### config.mk
export PLATFORM = asap7
export DESIGN_NAME = im_fetch_ctrl_flat
export DESIGN_NICKNAME = d
export VERILOG_FILES = /design/src/rtl/im_fetch_ctrl_pkg.sv /design/src/rtl/im_fetch_ctrl_if.sv /design/src/rtl/im_fetch_ctrl_npc_calc.sv /design/src/rtl/im_fetch_ctrl.sv /design/src/flat_wrapper.sv
export SDC_FILE = /design/constraint.sdc
export NUM_CORES = 1
export LEC_CHECK = 0
export ABC_AREA = 1
export BUFFER_PORTS_ARGS = -buffer_cell BUFx2_ASAP7_75t_R
export CAP_MARGIN = 20
export CORE_MARGIN = 3
export CORE_UTILIZATION = 56
export CORNER = BC
export CTS_CLUSTER_DIAMETER = 10
export CTS_CLUSTER_SIZE = 10
export DETAILED_ROUTE_END_ITERATION = 8
export PLACE_DENSITY_LB_ADDON = 0.2
export SLEW_MARGIN = 5
export SYNTH_ARGS = -nofsm -noshare
export SYNTH_HDL_FRONTEND = slang
export SYNTH_SLANG_ARGS = --single-unit
### constraint.sdc
# times in ps, capacitances in fF
create_clock -name clk -period 520 [get_ports clk]
set_clock_uncertainty 5 [all_clocks]
set_input_delay 26 -clock clk [delete_from_list [all_inputs] [get_ports clk]]
set_output_delay 26 -clock clk [all_outputs]
set_load 1 [all_outputs]
### src/rtl/im_fetch_ctrl_pkg.sv
// Shared constants for the instruction-fetch sequencer: next-PC selects,
// FSM state encodings and the default boot address.
package im_fetch_ctrl_pkg;

  localparam logic [31:0] DEF_RESET_PC = 32'h0000_3000;

  localparam logic [1:0] NPC_PC4 = 2'b00;
  localparam logic [1:0] NPC_BR  = 2'b01;
  localparam logic [1:0] NPC_J   = 2'b10;
  localparam logic [1:0] NPC_JR  = 2'b11;

  localparam logic [1:0] ST_BOOT  = 2'd0;
  localparam logic [1:0] ST_RUN   = 2'd1;
  localparam logic [1:0] ST_STALL = 2'd2;
  localparam logic [1:0] ST_HALT  = 2'd3;

endpackage

### src/rtl/im_fetch_ctrl_if.sv
// Read port of the synchronous instruction memory: request and word index
// go out, data returns one cycle after the request.
interface im_fetch_ctrl_if #(
  parameter int ADDR_W = 10
);
  logic              im_req;
  logic [ADDR_W-1:0] im_addr;
  logic [31:0]       im_rdata;

  modport master (output im_req, output im_addr, input im_rdata);
  modport slave  (input im_req, input im_addr, output im_rdata);
endinterface

### src/rtl/im_fetch_ctrl_npc_calc.sv
// Combinational next-PC selection for the instruction currently in decode,
// plus a flag telling whether that target lies inside the instruction memory.
module im_fetch_ctrl_npc_calc
  import im_fetch_ctrl_pkg::*;
#(
  parameter logic [31:0] RESET_PC = DEF_RESET_PC,
  parameter int          ADDR_W   = 10
) (
  input  logic [31:0] pc,
  input  logic [1:0]  npc_sel,
  input  logic        branch_taken,
  input  logic [15:0] im16,
  input  logic [25:0] im26,
  input  logic [31:0] ra_val,
  output logic [31:0] next_pc,
  output logic        legal
);

  localparam logic [32:0] SPAN = 33'd4 << ADDR_W;

  logic [31:0] pc4;
  logic [31:0] br_off;
  logic [32:0] tgt_ext;

  assign pc4    = pc + 32'd4;
  assign br_off = {{14{im16[15]}}, im16, 2'b00};

  always_comb begin
    // NOTE: default assignment first so every path drives next_pc and no latch is inferred.
    next_pc = pc4;
    case (npc_sel)
      NPC_BR:  next_pc = branch_taken ? pc4 + br_off : pc4;
      NPC_J:   next_pc = {pc4[31:28], im26, 2'b00};
      NPC_JR:  next_pc = ra_val;
      default: next_pc = pc4;
    endcase
  end

  // Widened compare so the upper bound cannot wrap.
  assign tgt_ext = {1'b0, next_pc};
  assign legal   = (next_pc[1:0] == 2'b00) &&
                   (tgt_ext >= {1'b0, RESET_PC}) &&
                   (tgt_ext <  {1'b0, RESET_PC} + SPAN);

endmodule

### src/rtl/im_fetch_ctrl.sv
// Fetch sequencer: owns the PC, issues 1-cycle-latency reads, holds the
// fetched word across stalls and halts permanently on an illegal target.
module im_fetch_ctrl
  import im_fetch_ctrl_pkg::*;
#(
  parameter logic [31:0] RESET_PC = DEF_RESET_PC,
  parameter int          ADDR_W   = 10
) (
  input  logic                  clk,
  input  logic                  reset,
  input  logic                  stall,
  input  logic [1:0]            npc_sel,
  input  logic                  branch_taken,
  input  logic [15:0]           im16,
  input  logic [25:0]           im26,
  input  logic [31:0]           ra_val,
  im_fetch_ctrl_if.master       mem,
  output logic [31:0]           instr,
  output logic                  instr_valid,
  output logic [31:0]           pc,
  output logic [31:0]           pc8,
  output logic                  halted,
  output logic [31:0]           retired_cnt
);

  logic [1:0]  state;
  logic [31:0] hold_reg;
  logic [31:0] next_pc;
  logic [31:0] tgt;
  logic [31:0] tgt_off;
  logic        legal;
  logic        active;
  logic        advance;

  im_fetch_ctrl_npc_calc #(
    .RESET_PC (RESET_PC),
    .ADDR_W   (ADDR_W)
  ) u_npc_calc (
    .pc           (pc),
    .npc_sel      (npc_sel),
    .branch_taken (branch_taken),
    .im16         (im16),
    .im26         (im26),
    .ra_val       (ra_val),
    .next_pc      (next_pc),
    .legal        (legal)
  );

  assign active      = (state == ST_RUN) || (state == ST_STALL);
  assign advance     = active && !stall;
  assign instr_valid = active;
  assign pc8         = pc + 32'd8;

  always_comb begin
    instr = '0;
    if (state == ST_RUN)        instr = mem.im_rdata;
    else if (state == ST_STALL) instr = hold_reg;
  end

  always_comb begin
    tgt = next_pc;
    if (state == ST_BOOT) tgt = RESET_PC;
  end

  assign tgt_off     = tgt - RESET_PC;
  assign mem.im_addr = ADDR_W'(tgt_off >> 2);
  // Gated with reset so the read port is quiet while reset is held.
  assign mem.im_req  = reset && ((state == ST_BOOT) || (advance && legal));

  // NOTE: sequential state uses non-blocking assignments so all flops update together at the edge.
  always_ff @(posedge clk or negedge reset) begin
    if (!reset) begin
      state       <= ST_BOOT;
      pc          <= RESET_PC;
      hold_reg    <= '0;
      retired_cnt <= '0;
      halted      <= 1'b0;
    end else begin
      case (state)
        ST_BOOT: state <= ST_RUN;
        ST_RUN, ST_STALL: begin
          if (stall) begin
            // Memory output is only valid for one cycle; capture it on stall entry.
            if (state == ST_RUN) hold_reg <= mem.im_rdata;
            state <= ST_STALL;
          end else begin
            retired_cnt <= retired_cnt + 32'd1;
            if (legal) begin
              pc    <= next_pc;
              state <= ST_RUN;
            end else begin
              halted <= 1'b1;
              state  <= ST_HALT;
            end
          end
        end
        default: state <= ST_HALT;
      endcase
    end
  end

endmodule

### src/flat_wrapper.sv
// flat-port wrapper written by rule: the top's interface ports become plain ports
module im_fetch_ctrl_flat import im_fetch_ctrl_pkg::*;
#(
  parameter logic [31:0] RESET_PC = DEF_RESET_PC,
  parameter int          ADDR_W   = 10
)
  (clk, reset, stall, npc_sel, branch_taken, im16, im26, ra_val, instr, instr_valid, pc, pc8, halted, retired_cnt, mem_im_req, mem_im_addr, mem_im_rdata);
  im_fetch_ctrl_if #(.ADDR_W(ADDR_W)) mem_i ();
  input  logic clk;
  input  logic reset;
  input  logic stall;
  input  logic [1:0] npc_sel;
  input  logic branch_taken;
  input  logic [15:0] im16;
  input  logic [25:0] im26;
  input  logic [31:0] ra_val;
  output logic [31:0] instr;
  output logic instr_valid;
  output logic [31:0] pc;
  output logic [31:0] pc8;
  output logic halted;
  output logic [31:0] retired_cnt;
  output wire logic [$bits(mem_i.im_req)-1:0] mem_im_req;
  output wire logic [$bits(mem_i.im_addr)-1:0] mem_im_addr;
  input wire logic [$bits(mem_i.im_rdata)-1:0] mem_im_rdata;
  assign mem_im_req = mem_i.im_req;
  assign mem_im_addr = mem_i.im_addr;
  assign mem_i.im_rdata = mem_im_rdata;
  im_fetch_ctrl #(.RESET_PC(RESET_PC), .ADDR_W(ADDR_W)) u_core (.clk(clk), .reset(reset), .stall(stall), .npc_sel(npc_sel), .branch_taken(branch_taken), .im16(im16), .im26(im26), .ra_val(ra_val), .mem(mem_i), .instr(instr), .instr_valid(instr_valid), .pc(pc), .pc8(pc8), .halted(halted), .retired_cnt(retired_cnt));
endmodule
### asap7_excerpts/config.mk
# From asap7/config.mk (excerpt)
# The design's config.mk overrides what is set with ?=.
export DONT_USE_CELLS          = *x1p*_ASAP7* *xp*_ASAP7*
export DONT_USE_CELLS          += SDF* ICG*
export IO_PLACER_H             ?= M4
export IO_PLACER_V             ?= M5
export PLACE_DENSITY ?= 0.60
export MIN_ROUTING_LAYER       ?= M2
export MIN_CLK_ROUTING_LAYER   ?= M4
export MAX_ROUTING_LAYER       ?= M7
### asap7_excerpts/tech.lef
# From asap7/lef/asap7_tech_1x_201209.lef (excerpt)
LAYER M1
  TYPE ROUTING ;
  DIRECTION VERTICAL ;
  PITCH 0.036 ;
  WIDTH 0.018 ;
END M1
LAYER M2
  TYPE ROUTING ;
  DIRECTION HORIZONTAL ;
  WIDTH 0.018 ;
  PITCH 0.045 0.036 ;
END M2
LAYER M3
  TYPE ROUTING ;
  DIRECTION VERTICAL ;
  PITCH 0.036 ;
  WIDTH 0.018 ;
END M3
LAYER M4
  TYPE ROUTING ;
  DIRECTION HORIZONTAL ;
  PITCH 0.048 ;
  WIDTH 0.024 ;
END M4
LAYER M5
  TYPE ROUTING ;
  DIRECTION VERTICAL ;
  PITCH 0.048 ;
  WIDTH 0.024 ;
END M5
LAYER M6
  TYPE ROUTING ;
  DIRECTION HORIZONTAL ;
  PITCH 0.064 ;
  WIDTH 0.032 ;
END M6
LAYER M7
  TYPE ROUTING ;
  DIRECTION VERTICAL ;
  PITCH 0.064 ;
  WIDTH 0.032 ;
  TYPE ROUTING ;
  DIRECTION VERTICAL ;
END M7
# From asap7/lef/asap7sc7p5t_28_R_1x_220121a.lef (excerpt)
SITE asap7sc7p5t
  CLASS CORE ;
  SIZE 0.054 BY 0.270 ;
END asap7sc7p5t
### asap7_excerpts/setRC.tcl
# From asap7/setRC.tcl (excerpt)
# kohm/um and fF/um, for estimates until the routed wires are extracted.
set_layer_rc -layer M2 -resistance 4.62311E-02 -capacitance 1.84542E-01
set_layer_rc -layer M3 -resistance 3.63251E-02 -capacitance 1.53955E-01
set_layer_rc -layer M4 -resistance 2.03083E-02 -capacitance 1.89434E-01
set_layer_rc -layer M5 -resistance 1.93005E-02 -capacitance 1.71593E-01
set_layer_rc -layer M6 -resistance 1.18619E-02 -capacitance 1.76146E-01
set_layer_rc -layer M7 -resistance 1.25311E-02 -capacitance 1.47030E-01
set_wire_rc -signal -resistance 3.23151E-02 -capacitance 1.73323E-01
set_wire_rc -clock -resistance 5.13971E-02 -capacitance 1.44549E-01
### asap7_excerpts/cells.lib
/* Parts of the Liberty data used for synthesis and timing (excerpt, values as in the source).
   Cells: for some kinds of gate, the type with the most instances after synthesis (run 1). Some
   cells of the worst setup path after synthesis (run 1) are included. Delay tables are given for
   some arcs of that path. Further tables are examples, with their first few index points only. All
   files have the units and conditions of the first. Everything else is left out. */
/* asap7/lib/NLDM/asap7sc7p5t_INVBUF_RVT_FF_nldm_220122.lib.gz */
library (asap7sc7p5t_INVBUF_RVT_FF_nldm_211120) {
  delay_model : table_lookup;
  capacitive_load_unit (1,ff);
  leakage_power_unit : "1pW";
  time_unit : "1ps";
  voltage_unit : "1V";
  input_threshold_pct_fall : 50;
  input_threshold_pct_rise : 50;
  nom_temperature : 0;
  nom_voltage : 0.77;
  output_threshold_pct_fall : 50;
  output_threshold_pct_rise : 50;
  slew_lower_threshold_pct_fall : 10;
  slew_lower_threshold_pct_rise : 10;
  slew_upper_threshold_pct_fall : 90;
  slew_upper_threshold_pct_rise : 90;
  operating_conditions (PVT_0P77V_0C) {
    process : 1;
    temperature : 0;
    voltage : 0.77;
  }
  cell (INVx1_ASAP7_75t_R) {
    area : 0.04374;
    leakage_power () {
      value : 32.6162;
    }
    pin (Y) {
      direction : output;
      function : "!A";
      max_capacitance : 46.08;
    }
    pin (A) {
      direction : input;
      capacitance : 0.683716;
    }
  }
}
/* asap7/lib/NLDM/asap7sc7p5t_SIMPLE_RVT_FF_nldm_211120.lib.gz */
library (asap7sc7p5t_SIMPLE_RVT_FF_nldm_250407) {
  lu_table_template (delay_template_7x7) {
    variable_1 : input_net_transition;
    variable_2 : total_output_net_capacitance;
  }
  power_lut_template (power_template_7x7) {
    variable_1 : input_transition_time;
    variable_2 : total_output_net_capacitance;
  }
  cell (AND2x2_ASAP7_75t_R) {
    area : 0.08748;
    pin (Y) {
      direction : output;
      function : "(A * B)";
      max_capacitance : 92.16;
      timing () {
        related_pin : "A";
        timing_sense : positive_unate;
        timing_type : combinational;
        cell_fall (delay_template_7x7) {
          index_1 ("5, 10, 20, 40, 80, 160, 320");
          index_2 ("1.44, 2.88, 5.76, 11.52, 23.04, 46.08, 92.16");
          values ( \
            "14.7889, 17.0451, 20.8803, 27.86, 41.3652, 68.1907, 121.715", \
            "16.4898, 18.7461, 22.5859, 29.5735, 43.0813, 69.8785, 123.438", \
            "19.8157, 22.0731, 25.917, 32.9184, 46.4411, 73.2667, 126.787", \
            "25.0816, 27.4386, 31.3662, 38.4146, 51.9648, 78.7589, 132.277", \
            "32.54, 35.0937, 39.1746, 46.3279, 59.9448, 86.7175, 140.217", \
            "43.3031, 46.1448, 50.5439, 57.8752, 71.442, 98.2539, 151.8", \
            "59.4116, 62.6412, 67.507, 75.2738, 89.032, 115.719, 169.205" \
          );
        }
      }
    }
    pin (A) {
      direction : input;
      capacitance : 0.565527;
    }
    pin (B) {
      direction : input;
      capacitance : 0.577011;
    }
  }
  cell (NAND2x1_ASAP7_75t_R) {
    area : 0.08748;
    cell_leakage_power : 73.0228;
    leakage_power () {
      value : 73.0228;
    }
    pin (Y) {
      direction : output;
      function : "(!A) + (!B)";
      max_capacitance : 46.08;
      timing () {
        related_pin : "A";
        timing_sense : negative_unate;
        timing_type : combinational;
        cell_rise (delay_template_7x7) {
          index_1 ("5, 10, 20, 40, 80, 160, 320");
          index_2 ("0.72, 1.44, 2.88, 5.76, 11.52, 23.04, 46.08");
          values ( \
            "7.75494, 9.7572, 13.6493, 21.2951, 36.4812, 66.7706, 127.311", \
            "9.39398, 11.4082, 15.3268, 23.0008, 38.2052, 68.507, 129.047", \
            "12.2943, 14.6909, 18.764, 26.4519, 41.6977, 72.0438, 132.584", \
            "16.4925, 19.5726, 24.8797, 33.49, 48.736, 79.0879, 139.679", \
            "22.6271, 26.6672, 33.6571, 44.9163, 62.784, 93.2773, 153.858", \
            "31.9254, 37.2873, 46.4897, 61.2265, 84.8613, 121.191, 182.38", \
            "47.13, 54.009, 65.6682, 85.2453, 116.418, 164.373, 238.201" \
          );
        }
      }
      internal_power () {
        related_pin : "B";
        rise_power (power_template_7x7) {
          index_1 ("5, 10, 20");
          index_2 ("0.72, 1.44, 2.88");
          values ( \
            "0.258992, 0.283162, 0.305277", \
            "0.236216, 0.257186, 0.281577", \
            "0.228164, 0.240709, 0.257539" \
          );
        }
      }
    }
    pin (A) {
      direction : input;
      capacitance : 1.07898;
    }
    pin (B) {
      direction : input;
      capacitance : 1.08055;
    }
  }
  cell (NOR2x1_ASAP7_75t_R) {
    area : 0.08748;
    cell_leakage_power : 45.8729;
    leakage_power () {
      value : 45.8729;
    }
    pin (Y) {
      direction : output;
      function : "(!A * !B)";
      max_capacitance : 46.08;
      timing () {
        related_pin : "B";
        timing_sense : negative_unate;
        timing_type : combinational;
        cell_rise (delay_template_7x7) {
          index_1 ("5, 10, 20, 40, 80, 160, 320");
          index_2 ("0.72, 1.44, 2.88, 5.76, 11.52, 23.04, 46.08");
          values ( \
            "5.97304, 7.93538, 11.7201, 19.1487, 33.8854, 63.3077, 122.093", \
            "7.35075, 9.4301, 13.2457, 20.7021, 35.4657, 64.9064, 123.721", \
            "9.11875, 11.9025, 16.3684, 23.8618, 38.6546, 68.128, 126.977", \
            "11.4874, 15.1058, 20.9371, 30.0901, 45.1159, 74.5354, 133.43", \
            "14.5919, 19.3293, 27.0275, 39.0425, 57.5385, 87.6138, 146.398", \
            "18.7822, 24.9336, 34.8863, 50.7146, 75.1764, 112.421, 172.605", \
            "24.3169, 32.3296, 45.2711, 65.9873, 98.0907, 147.468, 222.148" \
          );
        }
      }
    }
    pin (A) {
      direction : input;
      capacitance : 1.08944;
    }
    pin (B) {
      direction : input;
      capacitance : 1.10419;
    }
  }
}
/* asap7/lib/NLDM/asap7sc7p5t_SEQ_RVT_FF_nldm_220123.lib */
library (asap7sc7p5t_SEQ_RVT_FF_nldm_220123) {
  power_lut_template (passive_power_template_7x1) {
    variable_1 : input_transition_time;
  }
  cell (DFFASRHQNx1_ASAP7_75t_R) {
    area : 0.37908;
    leakage_power () {
      value : 190.671;
    }
    pin (QN) {
      direction : output;
      function : "IQN";
      max_capacitance : 46.08;
    }
    pin (CLK) {
      direction : input;
      capacitance : 0.503152;
      internal_power () {
        when : "(!D * !RESETN * !SETN * !QN)";
        rise_power (passive_power_template_7x1) {
          index_1 ("5, 10, 20");
          values ( \
            "0.3345, 0.32966, 0.324972" \
          );
        }
      }
    }
    pin (D) {
      direction : input;
      capacitance : 0.623429;
    }
    pin (RESETN) {
      direction : input;
      capacitance : 0.802909;
    }
    pin (SETN) {
      direction : input;
      capacitance : 1.16446;
    }
    ff (IQN,IQNN) {
      clear : "!SETN";
      clocked_on : "CLK";
      next_state : "!D";
      preset : "!RESETN";
    }
  }
}
Cells and area after synthesis (run 1), for the excerpt's cell types
{"cell_type": "INVx1", "count": 239, "total_area_um2": 10.454}
{"cell_type": "NAND2x1", "count": 172, "total_area_um2": 15.047}
{"cell_type": "NOR2x1", "count": 151, "total_area_um2": 13.209}
{"cell_type": "DFFASRHQNx1", "count": 99, "total_area_um2": 37.529}
{"cell_type": "AND2x2", "count": 48, "total_area_um2": 4.199}
{"cell_type": "types not in the excerpt (32)", "count": 711, "total_area_um2": 85.745}
{"cell_type": "total", "count": 1420, "total_area_um2": 166.183}

Slew, load and delay along the worst setup path after synthesis (run 1)
OpenSTA, ideal clock, no wires.
{"block": "synth_launch", "kind": "flip-flop to output port", "launch_clk_at_ps": 0.0}
{"cell_type": "DFFASRHQNx1", "arc": "CLK -> QN", "edges": "rise -> rise", "input_transition_ps": 0.0, "fanout": 6, "output_load_fF": 7.95, "arc_delay_ps": 60.7}
{"cell_type": "NOR2x2", "arc": "A -> Y", "edges": "rise -> fall", "input_transition_ps": 56.2, "fanout": 7, "output_load_fF": 10.47, "arc_delay_ps": 32.0}
{"cell_type": "NAND2x2", "arc": "B -> Y", "edges": "fall -> rise", "input_transition_ps": 39.7, "fanout": 2, "output_load_fF": 3.34, "arc_delay_ps": 18.0}
{"cell_type": "NOR2x2", "arc": "A -> Y", "edges": "rise -> fall", "input_transition_ps": 20.8, "fanout": 10, "output_load_fF": 11.20, "arc_delay_ps": 23.6}
{"cell_type": "XOR2x2", "arc": "A -> Y", "edges": "fall -> rise", "input_transition_ps": 33.7, "fanout": 4, "output_load_fF": 3.72, "arc_delay_ps": 34.1}
{"cell_type": "XOR2x2", "arc": "A -> Y", "edges": "rise -> fall", "input_transition_ps": 16.0, "fanout": 3, "output_load_fF": 3.24, "arc_delay_ps": 25.3}
{"cell_type": "NAND2x1", "arc": "B -> Y", "edges": "fall -> rise", "input_transition_ps": 13.0, "fanout": 2, "output_load_fF": 2.13, "arc_delay_ps": 12.8}
{"cell_type": "NOR2x1", "arc": "A -> Y", "edges": "rise -> fall", "input_transition_ps": 19.7, "fanout": 2, "output_load_fF": 3.08, "arc_delay_ps": 17.3}
{"cell_type": "NAND2x1", "arc": "A -> Y", "edges": "fall -> rise", "input_transition_ps": 21.5, "fanout": 1, "output_load_fF": 1.09, "arc_delay_ps": 13.9}
{"cell_type": "AOI21x1", "arc": "A2 -> Y", "edges": "rise -> fall", "input_transition_ps": 15.0, "fanout": 2, "output_load_fF": 2.51, "arc_delay_ps": 11.6}
{"cell_type": "OAI21x1", "arc": "A2 -> Y", "edges": "fall -> rise", "input_transition_ps": 19.8, "fanout": 2, "output_load_fF": 2.50, "arc_delay_ps": 15.7}
{"cell_type": "NAND2x1", "arc": "B -> Y", "edges": "rise -> fall", "input_transition_ps": 22.9, "fanout": 2, "output_load_fF": 1.63, "arc_delay_ps": 10.8}
{"cell_type": "AND2x2", "arc": "A -> Y", "edges": "fall -> fall", "input_transition_ps": 14.2, "fanout": 2, "output_load_fF": 2.18, "arc_delay_ps": 19.0}
{"cell_type": "NOR2x1", "arc": "B -> Y", "edges": "fall -> rise", "input_transition_ps": 9.1, "fanout": 1, "output_load_fF": 1.70, "arc_delay_ps": 9.9}
{"cell_type": "XOR2x1", "arc": "A -> Y", "edges": "rise -> rise", "input_transition_ps": 14.6, "fanout": 2, "output_load_fF": 1.74, "arc_delay_ps": 18.3}
{"cell_type": "NOR2x1", "arc": "A -> Y", "edges": "rise -> fall", "input_transition_ps": 17.2, "fanout": 1, "output_load_fF": 1.09, "arc_delay_ps": 11.2}
{"cell_type": "AOI21x1", "arc": "A2 -> Y", "edges": "fall -> rise", "input_transition_ps": 12.2, "fanout": 1, "output_load_fF": 1.35, "arc_delay_ps": 10.9}
{"cell_type": "NOR3x1", "arc": "B -> Y", "edges": "rise -> fall", "input_transition_ps": 14.7, "fanout": 2, "output_load_fF": 3.55, "arc_delay_ps": 18.2}
{"cell_type": "NAND2x2", "arc": "B -> Y", "edges": "fall -> rise", "input_transition_ps": 26.7, "fanout": 6, "output_load_fF": 4.93, "arc_delay_ps": 17.8}
{"cell_type": "BUFx6f", "arc": "A -> Y", "edges": "rise -> rise", "input_transition_ps": 22.1, "fanout": 10, "output_load_fF": 11.14, "arc_delay_ps": 20.1}
{"cell_type": "AOI21x1", "arc": "A2 -> Y", "edges": "rise -> fall", "input_transition_ps": 14.8, "fanout": 1, "output_load_fF": 1.00, "arc_delay_ps": 8.2}
{"block": "synth_path_end", "t_arrival_ps": 409.4, "t_required_ps": 489.0, "setup_slack_ps": 79.6}

==> flow_summary.ini, run 1 <==
[logic_synthesis]
syn_avg_cell_area_um2 = 0.117
netlist_instances = 1420
syn_area_um2 = 166
synth_seq_cells = 99
yosysWarnings = 1
seq_area_frac_synth_pct = 22.6
synthDistinctLibCells = 37

[cells_and_area]
nets = 1963
areaGrowthSynthToFinish_pct = 21.8
finish.utilization_pct = 70.4
diodes = 0
drive_above_1_share_pct = 35.0

[pwr]
p_total_w = 0.000544
pwr_density_cell_nw_per_um2 = 2690
ir_drop_mv = 1.71
leakage_nw = 127

[run]
maxCapViolations = 0

[worst_setup_path]
worstSetupStartpoint = u_core.pc[6]
reg2reg_depth = 25
rrSetupSlack_ps = 56
r2r_end = u_core.pc[8]
worstPathArrival_ps = 478
worstPathMaxFanout = 5
end_kind = output port
cp-start-kind = flip-flop
worst_ep_required_time_ps = 489
rr_startpoint = u_core.pc[6]
worstSetupPathType = flip-flop to output port

[timing]
finalCritPeriodShare_pct = 97.8
period_minus_slack_ps = 509
tightestPinTransition_ps = 199
setup_viol = 0
fmax_ghz = 1.97
maxSlewViolCount = 0
setup_slack_ps = 11.2
slew_headroom_pct = 37.7
hold_viol_final = 0
rsz0062_at_grt = true
tns_ps = 0

[floorplanning]
die_area_um2 = 539
ios = 253
initial_core_util_pct = 57.8
fp.dieH_um = 23.2
row_count = 62
fp.dieW_um = 23.2
core-area_um2 = 287

[placed_design]
port_buffers = 252
place_ws_ps = 44.4
dp_hpwl_um = 4000
gp_congestion = 0.607

[route]
dr_wl_m3_um = 2290
wire_per_inst_um = 2.44
vias = 14032
vias_per_cell = 7.09
drt-m2-wl_um = 1410
first_pass_iters = 4
drt_wl_total_um = 4830
drt_iter0_drc = 257
drc = 0
ant_nets = 0
wl_m4_um = 769

[clocking]
htree_levels = 3
cts_buffers = 9
path_clk_slew_ps = 22
cts_tree = built
cts.sinks = 99
insertion_delay_ps = 50
cts_buffer_depth = 2
root_buffer = BUFx4

[status]
status = complete, no violations

[grt]
grt_pass1_vias = 12476
grt_usage_pct = 10.2
grt_max_degree = 66
grt_pass1_wl_um = 6930
overflow = 0

[hold_path]
min_path_type = input pin to asynchronous set/reset pin
## worst max-delay path by stage
stage                               end  cells past startpoint  slack (ps)
after global placement     u_core.pc[1]                     22          51
after detailed placement  u_core.pc[31]                     22          44
after global routing         mem_im_req                     25          -6
after CTS                    mem_im_req                     23         0.3
after floorplan              mem_im_req                     20          80
final                        mem_im_req                     22          11
## per-layer routing
metal | global-route usage (%) | share of wire (%)
M7 | 0 | 0
M6 | 0 | 0
M5 | 4.09 | 7.4
M4 | 5.54 | 16
M3 | 20.5 | 47
M2 | 19.7 | 29
## per-stage QoR
stage	instances	instance area [µm²]	hold WS (ps)
floorplan	1518	170	-4.79
global placement	1854	189	34.8
finish	1978	202	0.175
detailed placement	1854	189	36.7
CTS	1908	194	0.459
global route	1978	202	0.282
## synth_stat cells
library cell	n	area share, %
AND4x1	4	0.25
BUFx6f	6	0.53
AOI21x1	96	6.7
OAI21x1	93	6.5
NOR2x2	20	1.8
INVx2	7	0.25
AO221x1	11	0.97
OR2x2	1	0.053
AO21x1	88	4.6
AO22x1	49	3.9
DFFASRHQNx1	99	23
OR3x1	1	0.053
AO32x1	2	0.14
AOI221x1	1	0.12
NOR3x1	18	1.7
AND2x4	18	1.6
FAx1	2	0.25
XOR2x1	1	0.11
OR4x1	2	0.12
TIEHIx1	1	0.026
BUFx3	5	0.26
NAND2x1	172	9.1
NAND3x1	51	4.9
BUFx2	44	1.9
INVx1	239	6.3
NOR2x1	151	7.9
OR5x1	1	0.070
OA21x2	30	1.8
AND3x1	50	2.6
AOI22x1	5	0.44
INVx3	1	0.044
NAND3x2	1	0.18
AND2x2	48	2.5
XNOR2x2	1	0.097
AND5x1	2	0.14
NAND2x2	23	2.0
XOR2x2	76	7.3
## where the power goes
group | internal [W] | leakage [nW] | total, W | switching, W
sequential | 0.000195 | 10.8 | 0.000198 | 0.00000283
combinational | 0.0000755 | 115 | 0.000183 | 0.000107
clock | 0.0000588 | 1.28 | 0.000163 | 0.000104
## logic make-up (layout without fill, tap and decap cells)
logic type                 after synthesis  after routing  synth area share (%)
AOI/OAI and AO/OA                      375            375                  25.3
xor gates and xnor gates                78             78                  7.54
adders and majority gates                2              2                 0.246
buffers and inverters                  302            637                  9.30
DFF                                     99             99                  22.6
other                                    1             99                0.0263
and+or+nand+nor                        563            564                  35.0
## placed cells by master, fill, tap and decap left out, types with 2 or more instances in the layout
master | synthesis | final
AND4x1 | 4 | 4
AO22x1 | 49 | 49
NOR2x1 | 151 | 143
NOR2x2 | 20 | 29
AOI21x1 | 96 | 96
BUFx4 | 0 | 9
AND5x1 | 2 | 2
BUFx3 | 5 | 80
INVx4 | 0 | 3
AO221x1 | 11 | 11
DFFASRHQNx1 | 99 | 99
INVx1 | 239 | 235
NAND3x1 | 51 | 49
NAND3x2 | 1 | 3
BUFx2 | 44 | 285
AOI22x1 | 5 | 5
AO32x1 | 2 | 2
OR4x1 | 2 | 2
AO21x1 | 88 | 88
NAND2x2 | 23 | 40
OAI21x1 | 93 | 93
NOR3x1 | 18 | 17
AND2x4 | 18 | 18
NAND2x1 | 172 | 155
XOR2x2 | 76 | 76
BUFx6f | 6 | 9
AND3x1 | 50 | 50
INVx2 | 7 | 11
AND2x2 | 48 | 48
INVx5 | 0 | 3
OA21x2 | 30 | 30
TIEHIx1 | 1 | 99
FAx1 | 2 | 2
## final cells by class
cell class | count | area, µm²
fillers | 1555 | 85.1
flip-flops and latches | 99 | 37.5
clock inverters | 6 | 0.569
repair buffers | 374 | 29.1
tie cells | 99 | 4.33
well taps | 124 | 3.62
inverters | 247 | 11.0
multi-input cells | 1019 | 115
clock buffers | 10 | 1.09
## critical path: stages (launching register included)
cell,delay (ps)
DFFASRHQNx1,59
NOR2x2,23
NAND2x2,28
NOR2x2,23
NAND2x2,24
NAND2x2,13
XOR2x2,28
NAND2x2,15
NOR2x1,11
NAND2x1,14
NAND2x1,11
BUFx3,16
OAI21x1,10
NAND2x1,9
OAI21x1,11
OAI21x1,15
NAND3x1,15
NOR3x1,16
NAND2x1,14
NOR3x1,20
NAND2x2,17
AOI21x1,11
BUFx3,17
## repair_timing
| action | CTS | global route |
|---|---|---|
| gates cloned | 0 | 1 |
| setup buffers | 5 | 68 |
| pin swaps | 0 | 69 |
| hold buffers | 33 | 1 |
| setup endpoints to repair | 1 | 1 |
| hold endpoints to repair | 38 | 1 |
| gates resized for setup | 0 | 34 |
Note: power is estimated with default switching activity, not from simulation.
==> run 2, diff against run 1 <==
--- a/config.mk
+++ b/config.mk
@@ -9,7 +9,7 @@
 export BUFFER_PORTS_ARGS = -buffer_cell BUFx2_ASAP7_75t_R
 export CAP_MARGIN = 20
 export CORE_MARGIN = 3
-export CORE_UTILIZATION = 56
+export CORE_UTILIZATION = 52
 export CORNER = BC
 export CTS_CLUSTER_DIAMETER = 10
 export CTS_CLUSTER_SIZE = 10
==> constraint.sdc (replaced) <==
# times in ps, capacitances in fF
create_clock -name clk -period 436 [get_ports clk]
set_clock_uncertainty 5 [all_clocks]
set_input_delay 21.8 -clock clk [delete_from_list [all_inputs] [get_ports clk]]
set_output_delay 21.8 -clock clk [all_outputs]
set_load 1 [all_outputs]
==> run 2 against run 1 <==
The run now ends with setup timing unresolved. Critical path depth rose by 1. Wire length rose by 2.7%. Via count rose by 3.2%. Setup slack got worse by 61 ps. Die area rose by 5.7%. Total power rose by 25%. Clock-buffer cell count rose by 3. Register-to-register slack got worse by 78 ps. Sequential power rose by 20%. Worst hold slack improved by 5.3 ps. Combinational power rose by 31%. Clock power rose by 26%. Critical path type unchanged. Largest cell class unchanged.
==> flow_summary.ini, run 2 (same netlist as run 1, synthesis figures left out) <==
[status]
status = complete, but fails checks
violations = setup timing

[route]
vias = 14480
vias_per_cell = 6.69
drt_wl_total_um = 4960
wl_m4_um = 742
drt-m2-wl_um = 1500
first_pass_iters = 4
dr_wl_m3_um = 2380
drt_iter0_drc = 242
ant_nets = 0
wire_per_inst_um = 2.29
drc = 0

[placed_design]
gp_congestion = 0.589
port_buffers = 252
dp_cells = 2032
placed_area_um2 = 205
dp_hpwl_um = 4120

[pwr]
p_clk_share_pct = 30.2
p_comb_share_pct = 35.1
ir_drop_mv = 1.73
power.share.switching_pct = 36.5
leakage_nw = 146
p_int_w = 0.000433
pwr_density_cell_nw_per_um2 = 3120
pwr-share-seq_pct = 34.7
p_switching_w = 0.000249

[floorplanning]
row_count = 65
core-area_um2 = 313
ios = 253
fp.dieW_um = 23.9
fp.dieH_um = 23.9
die_area_um2 = 570
initial_core_util_pct = 53.1

[worst_setup_path]
worst_ep_required_time_ps = 409
worstPathMaxFanout = 4
worstPathArrival_ps = 459
critPathBufInv = 4
crit_path_top_delay_cell = DFFASRHQNx1
cpPeakStageDelay_ps = 60
cp-start-kind = flip-flop
end_kind = output port
worstSetupPathType = flip-flop to output port
cp_cell_sequence = NOR2x1 -> NAND2x1 -> BUFx3 -> NOR3x1 -> BUFx3 -> NAND3x1 -> NAND3x1 -> NAND2x2 -> OAI21x1 -> NOR2x1 -> NAND2x1 -> BUFx3 -> AOI21x1 -> NOR3x1 -> OAI21x1 -> AOI21x1 -> NAND2x1 -> NOR2x1 -> NAND2x1 -> NOR3x1 -> NAND2x2 -> AOI21x1 -> BUFx3
cpLargestDelayFamily = simple AND/OR/NAND/NOR gates

[timing]
finalCritPeriodShare_pct = 111
setup_slack_ps = -49.3
slew_headroom_pct = 16.2
setup_viol = 35
holdWs_ps = 5.44
tightestPinTransition_ps = 268
hold_viol_final = 0
fmax_ghz = 2.06
maxSlewViolCount = 0
period_minus_slack_ps = 485
rsz0062_at_grt = true

[clocking]
root_buffer = BUFx4
cts_buffer_depth = 2
cts_tree = built
cts.sinks = 99
insertion_delay_ps = 50
htree_levels = 3
path_clk_slew_ps = 23
cts_buffers = 9

[grt]
grt_usage_pct = 10.2
overflow = 0
grt_max_degree = 101
grt_pass1_wl_um = 7340
grt_pass1_vias = 13467

[cells_and_area]
final_cells = 2165
areaGrowthSynthToFinish_pct = 31.8
design_area_um2 = 219
nets = 2144
drive_above_1_share_pct = 40.9
diodes = 0
layout_commonest_cell = BUFx2
fill_cells = 1672
finish.utilization_pct = 70.0
final_cell_mix = 319 x BUFx2, 230 x INVx1, 211 x BUFx3

[run]
maxCapViolations = 0

[hold_path]
min_path_type = input pin to flip-flop
-- run 2: per-layer routing --
metal  vias up  share of wire [%]  track usage [%]
M1        5671                  -                -
M2        7637                 30             19.5
M3         978                 48             21.1
M4         194                 15             5.43
M5           0                6.7             3.65
M6           0                  0                0
M7           -                  0                0
-- run 2: worst min-delay path: stages --
cell and delay (ps):
BUFx2 12, BUFx3 30, NAND2x1 9
-- run 2: path summary, 6_finish.rpt --
check | from | endpoint | slack [ps] | depth (start not counted)
max reg2reg | u_core.pc[12] | u_core.pc[25] | -23 | 24
max in group asynchronous | reset | u_core.pc[13] | 282 | 5
max | u_core.pc[12] | mem_im_req | -49 | 23
min | stall | u_core.state[0] | 5 | 3
min reg2reg | u_core.retired_cnt[13] | u_core.retired_cnt[13] | 36 | 1
min in group asynchronous | reset | u_core.retired_cnt[4] | 8 | 5
-- run 2: area by class of cell --
class	instances	area, µm²	share of cell area, %
Clock inverter	3	0.233	0.107
Clock buffer	13	1.57	0.719
Multi-Input combinational cell	1019	115	52.5
Inverter	247	11.1	5.05
Timing Repair Buffer	555	45.4	20.7
Sequential cell	99	37.5	17.1
Tap cell	130	3.79	1.73
Tie cell	99	4.33	1.98
-- run 2: repair_timing --
action	in CTS	in global routing
gates resized for setup	30	7
pin swaps	73	10
gates cloned	1	1
setup endpoints to repair	34	36
hold buffers	64	3
setup buffers	40	9
hold endpoints to repair	62	7
-- run 2: power groups by stage --
| stage | combinational [W] | sequential (W) | clock (W) |
|---|---|---|---|
| floorplan | 0.000150 | 0.000243 | 0 |
| global placement | 0.000219 | 0.000244 | 0 |
| detailed placement | 0.000221 | 0.000244 | 0 |
| CTS | 0.000237 | 0.000237 | 0.000206 |
| global route | 0.000251 | 0.000237 | 0.000216 |
| finish | 0.000240 | 0.000237 | 0.000206 |
-- run 2: per-stage QoR --
step	setup slack, ps	setup TNS (ps)	power [W]
finish	-49.3	-537	0.000682
global route	-65.3	-972	0.000704
CTS	-44.8	-284	0.000680
detailed placement	-15.0	-342	0.000464
global placement	-7.32	-119	0.000463
floorplan	1.11	0	0.000393
==> run 3, diff against run 2 <==
--- a/config.mk
+++ b/config.mk
@@ -6,7 +6,7 @@
 export NUM_CORES = 1
 export LEC_CHECK = 0
 export ABC_AREA = 1
-export BUFFER_PORTS_ARGS = -buffer_cell BUFx2_ASAP7_75t_R
+export BUFFER_PORTS_ARGS = -buffer_cell BUFx3_ASAP7_75t_R
 export CAP_MARGIN = 20
 export CORE_MARGIN = 3
 export CORE_UTILIZATION = 52
==> run 3 against run 2 <==
The flow still finishes with violations (setup timing). Global-route usage is 0.14 points higher. Via count is 2.7% higher. Combinational power is 5% higher. Sequential share of layout area is 0.38 points lower. Sequential power hardly changed. Clock power is 2% lower. Critical path type unchanged. Total power is 1.1% higher.
==> flow_summary.ini, run 3 (same netlist as run 1, synthesis figures left out) <==
[worst_setup_path]
worstPathMaxFanout = 7
cp_cell_sequence = NOR2x1 -> NAND2x2 -> NOR2x2 -> AND2x2 -> NOR2x2 -> XOR2x2 -> NOR2x1 -> BUFx3 -> NAND2x1 -> NOR2x1 -> NAND2x2 -> AOI21x1 -> NOR2x1 -> AOI21x1 -> AOI21x1 -> NOR2x1 -> NAND2x1 -> NOR3x1 -> NAND2x2 -> BUFx6f -> AOI21x1 -> BUFx3
critPathBufInv = 3
cpMostUsedCell = NOR2x1
worstPathArrival_ps = 464
worstSetupPathType = flip-flop to output port
worst_ep_required_time_ps = 409
cpLargestDelayFamily = simple AND/OR/NAND/NOR gates
cpPeakStageDelay_ps = 56
cp-start-kind = flip-flop
rrSetupSlack_ps = -15
crit_path_top_delay_cell = DFFASRHQNx1
end_kind = output port

[timing]
setup_viol = 35
fmax_ghz = 2.04
setup_slack_ps = -54.8
maxSlewViolCount = 0
finalCritPeriodShare_pct = 113
tns_ps = -392
rsz0062_at_grt = true
slew_headroom_pct = 43.5
holdWs_ps = 7.24
period_minus_slack_ps = 491
hold_viol_final = 0
tightestPinTransition_ps = 181

[route]
first_pass_iters = 4
vias = 14872
ant_nets = 0
dr_wl_m3_um = 2460
wl_m4_um = 747
drt_iter0_drc = 237
vias_per_cell = 6.80
drt_wl_total_um = 5050
drc = 0
drt-m2-wl_um = 1550
wire_per_inst_um = 2.31

[clocking]
cts_tree = built
cts.sinks = 99
cts_buffers = 9
htree_levels = 3
cts_buffer_depth = 2
path_clk_slew_ps = 20
root_buffer = BUFx4
insertion_delay_ps = 49

[cells_and_area]
final_cell_mix = 493 x BUFx3, 233 x INVx1, 161 x NAND2x1
areaGrowthSynthToFinish_pct = 34.8
design_area_um2 = 224
final_cells = 2188
diodes = 0
nets = 2168
fill_cells = 1636
drive_above_1_share_pct = 41.2
finish.utilization_pct = 71.6
layout_commonest_cell = BUFx3

[placed_design]
dp_cells = 2071
placed_area_um2 = 212
port_buffers = 252
dp_hpwl_um = 4240
gp_congestion = 0.591

[floorplanning]
ios = 253
fp.dieH_um = 23.9
core-area_um2 = 313
initial_core_util_pct = 53.1
die_area_um2 = 570
row_count = 65
fp.dieW_um = 23.9

[pwr]
pwr_density_cell_nw_per_um2 = 3080
leakage_nw = 156
ir_drop_mv = 2.38

[grt]
grt_pass1_wl_um = 7450
grt_usage_pct = 10.4
grt_max_degree = 66
overflow = 0
grt_pass1_vias = 13874

[hold_path]
min_path_type = input pin to asynchronous set/reset pin

[run]
maxCapViolations = 0

[status]
status = complete, but fails checks
violations = setup timing
==> run 3: area by class of cell <==
type / count / area (µm²) / share of cell area [%]
Multi-Input combinational cell: 1019 / 115 / 51.2
Timing Repair Buffer: 579 / 50.8 / 22.7
Sequential cell: 99 / 37.5 / 16.8
Inverter: 247 / 11.0 / 4.92
Tie cell: 99 / 4.33 / 1.93
Tap cell: 130 / 3.79 / 1.69
Clock buffer: 14 / 1.65 / 0.736
Clock inverter: 1 / 0.0729 / 0.0325
==> run 3: worst paths after layout <==
path,start,to,cells after the start
setup / recovery,u_core.pc[5],mem_im_req,22
hold / removal,reset,u_core.retired_cnt[7],3
setup reg to reg,u_core.pc[5],u_core.pc[31],22
hold reg to reg,u_core.retired_cnt[13],u_core.retired_cnt[13],1
max in group asynchronous,reset,u_core.hold_reg[4],4
min in group clk,stall,u_core.state[0],3
==> run 3: report_power, final <==
part	internal, W	total, W	switching (W)
clock	0.0000925	0.000201	0.000109
sequential	0.000233	0.000237	0.00000341
combinational	0.000118	0.000252	0.000134
total	0.000444	0.000690	0.000246
==> run 3: what timing repair did <==
action | 4_1_cts | 5_1_grt
setup endpoints to repair | 34 | 36
pin swaps | 44 | 35
gates cloned | 1 | 1
gates resized for setup | 21 | 14
hold buffers | 68 | 0
setup buffers | 19 | 14
endpoints found under the hold margin | 78 | 0
==> run 3: layer usage <==
metal	up-vias	GRT usage [%]	share of wire, %
M2	7945	20.1	31
M3	1016	21.7	49
M6	0	0	0
M7	-	0	0
M4	191	5.25	15
M1	5718	-	-
M5	2	3.28	5.7
==> run 3: stage by stage <==
stage | power [W] | setup slack [ps]
after global routing | 0.000710 | -72.9
final | 0.000690 | -54.8
after floorplan | 0.000393 | 1.11
after detailed placement | 0.000477 | -19.6
after global placement | 0.000475 | -12.3
after CTS | 0.000688 | -57.4
==> run 3: tightest hold or removal path, stage by stage <==
cell and delay (ps):
BUFx2 10, BUFx2 12, BUFx3 43
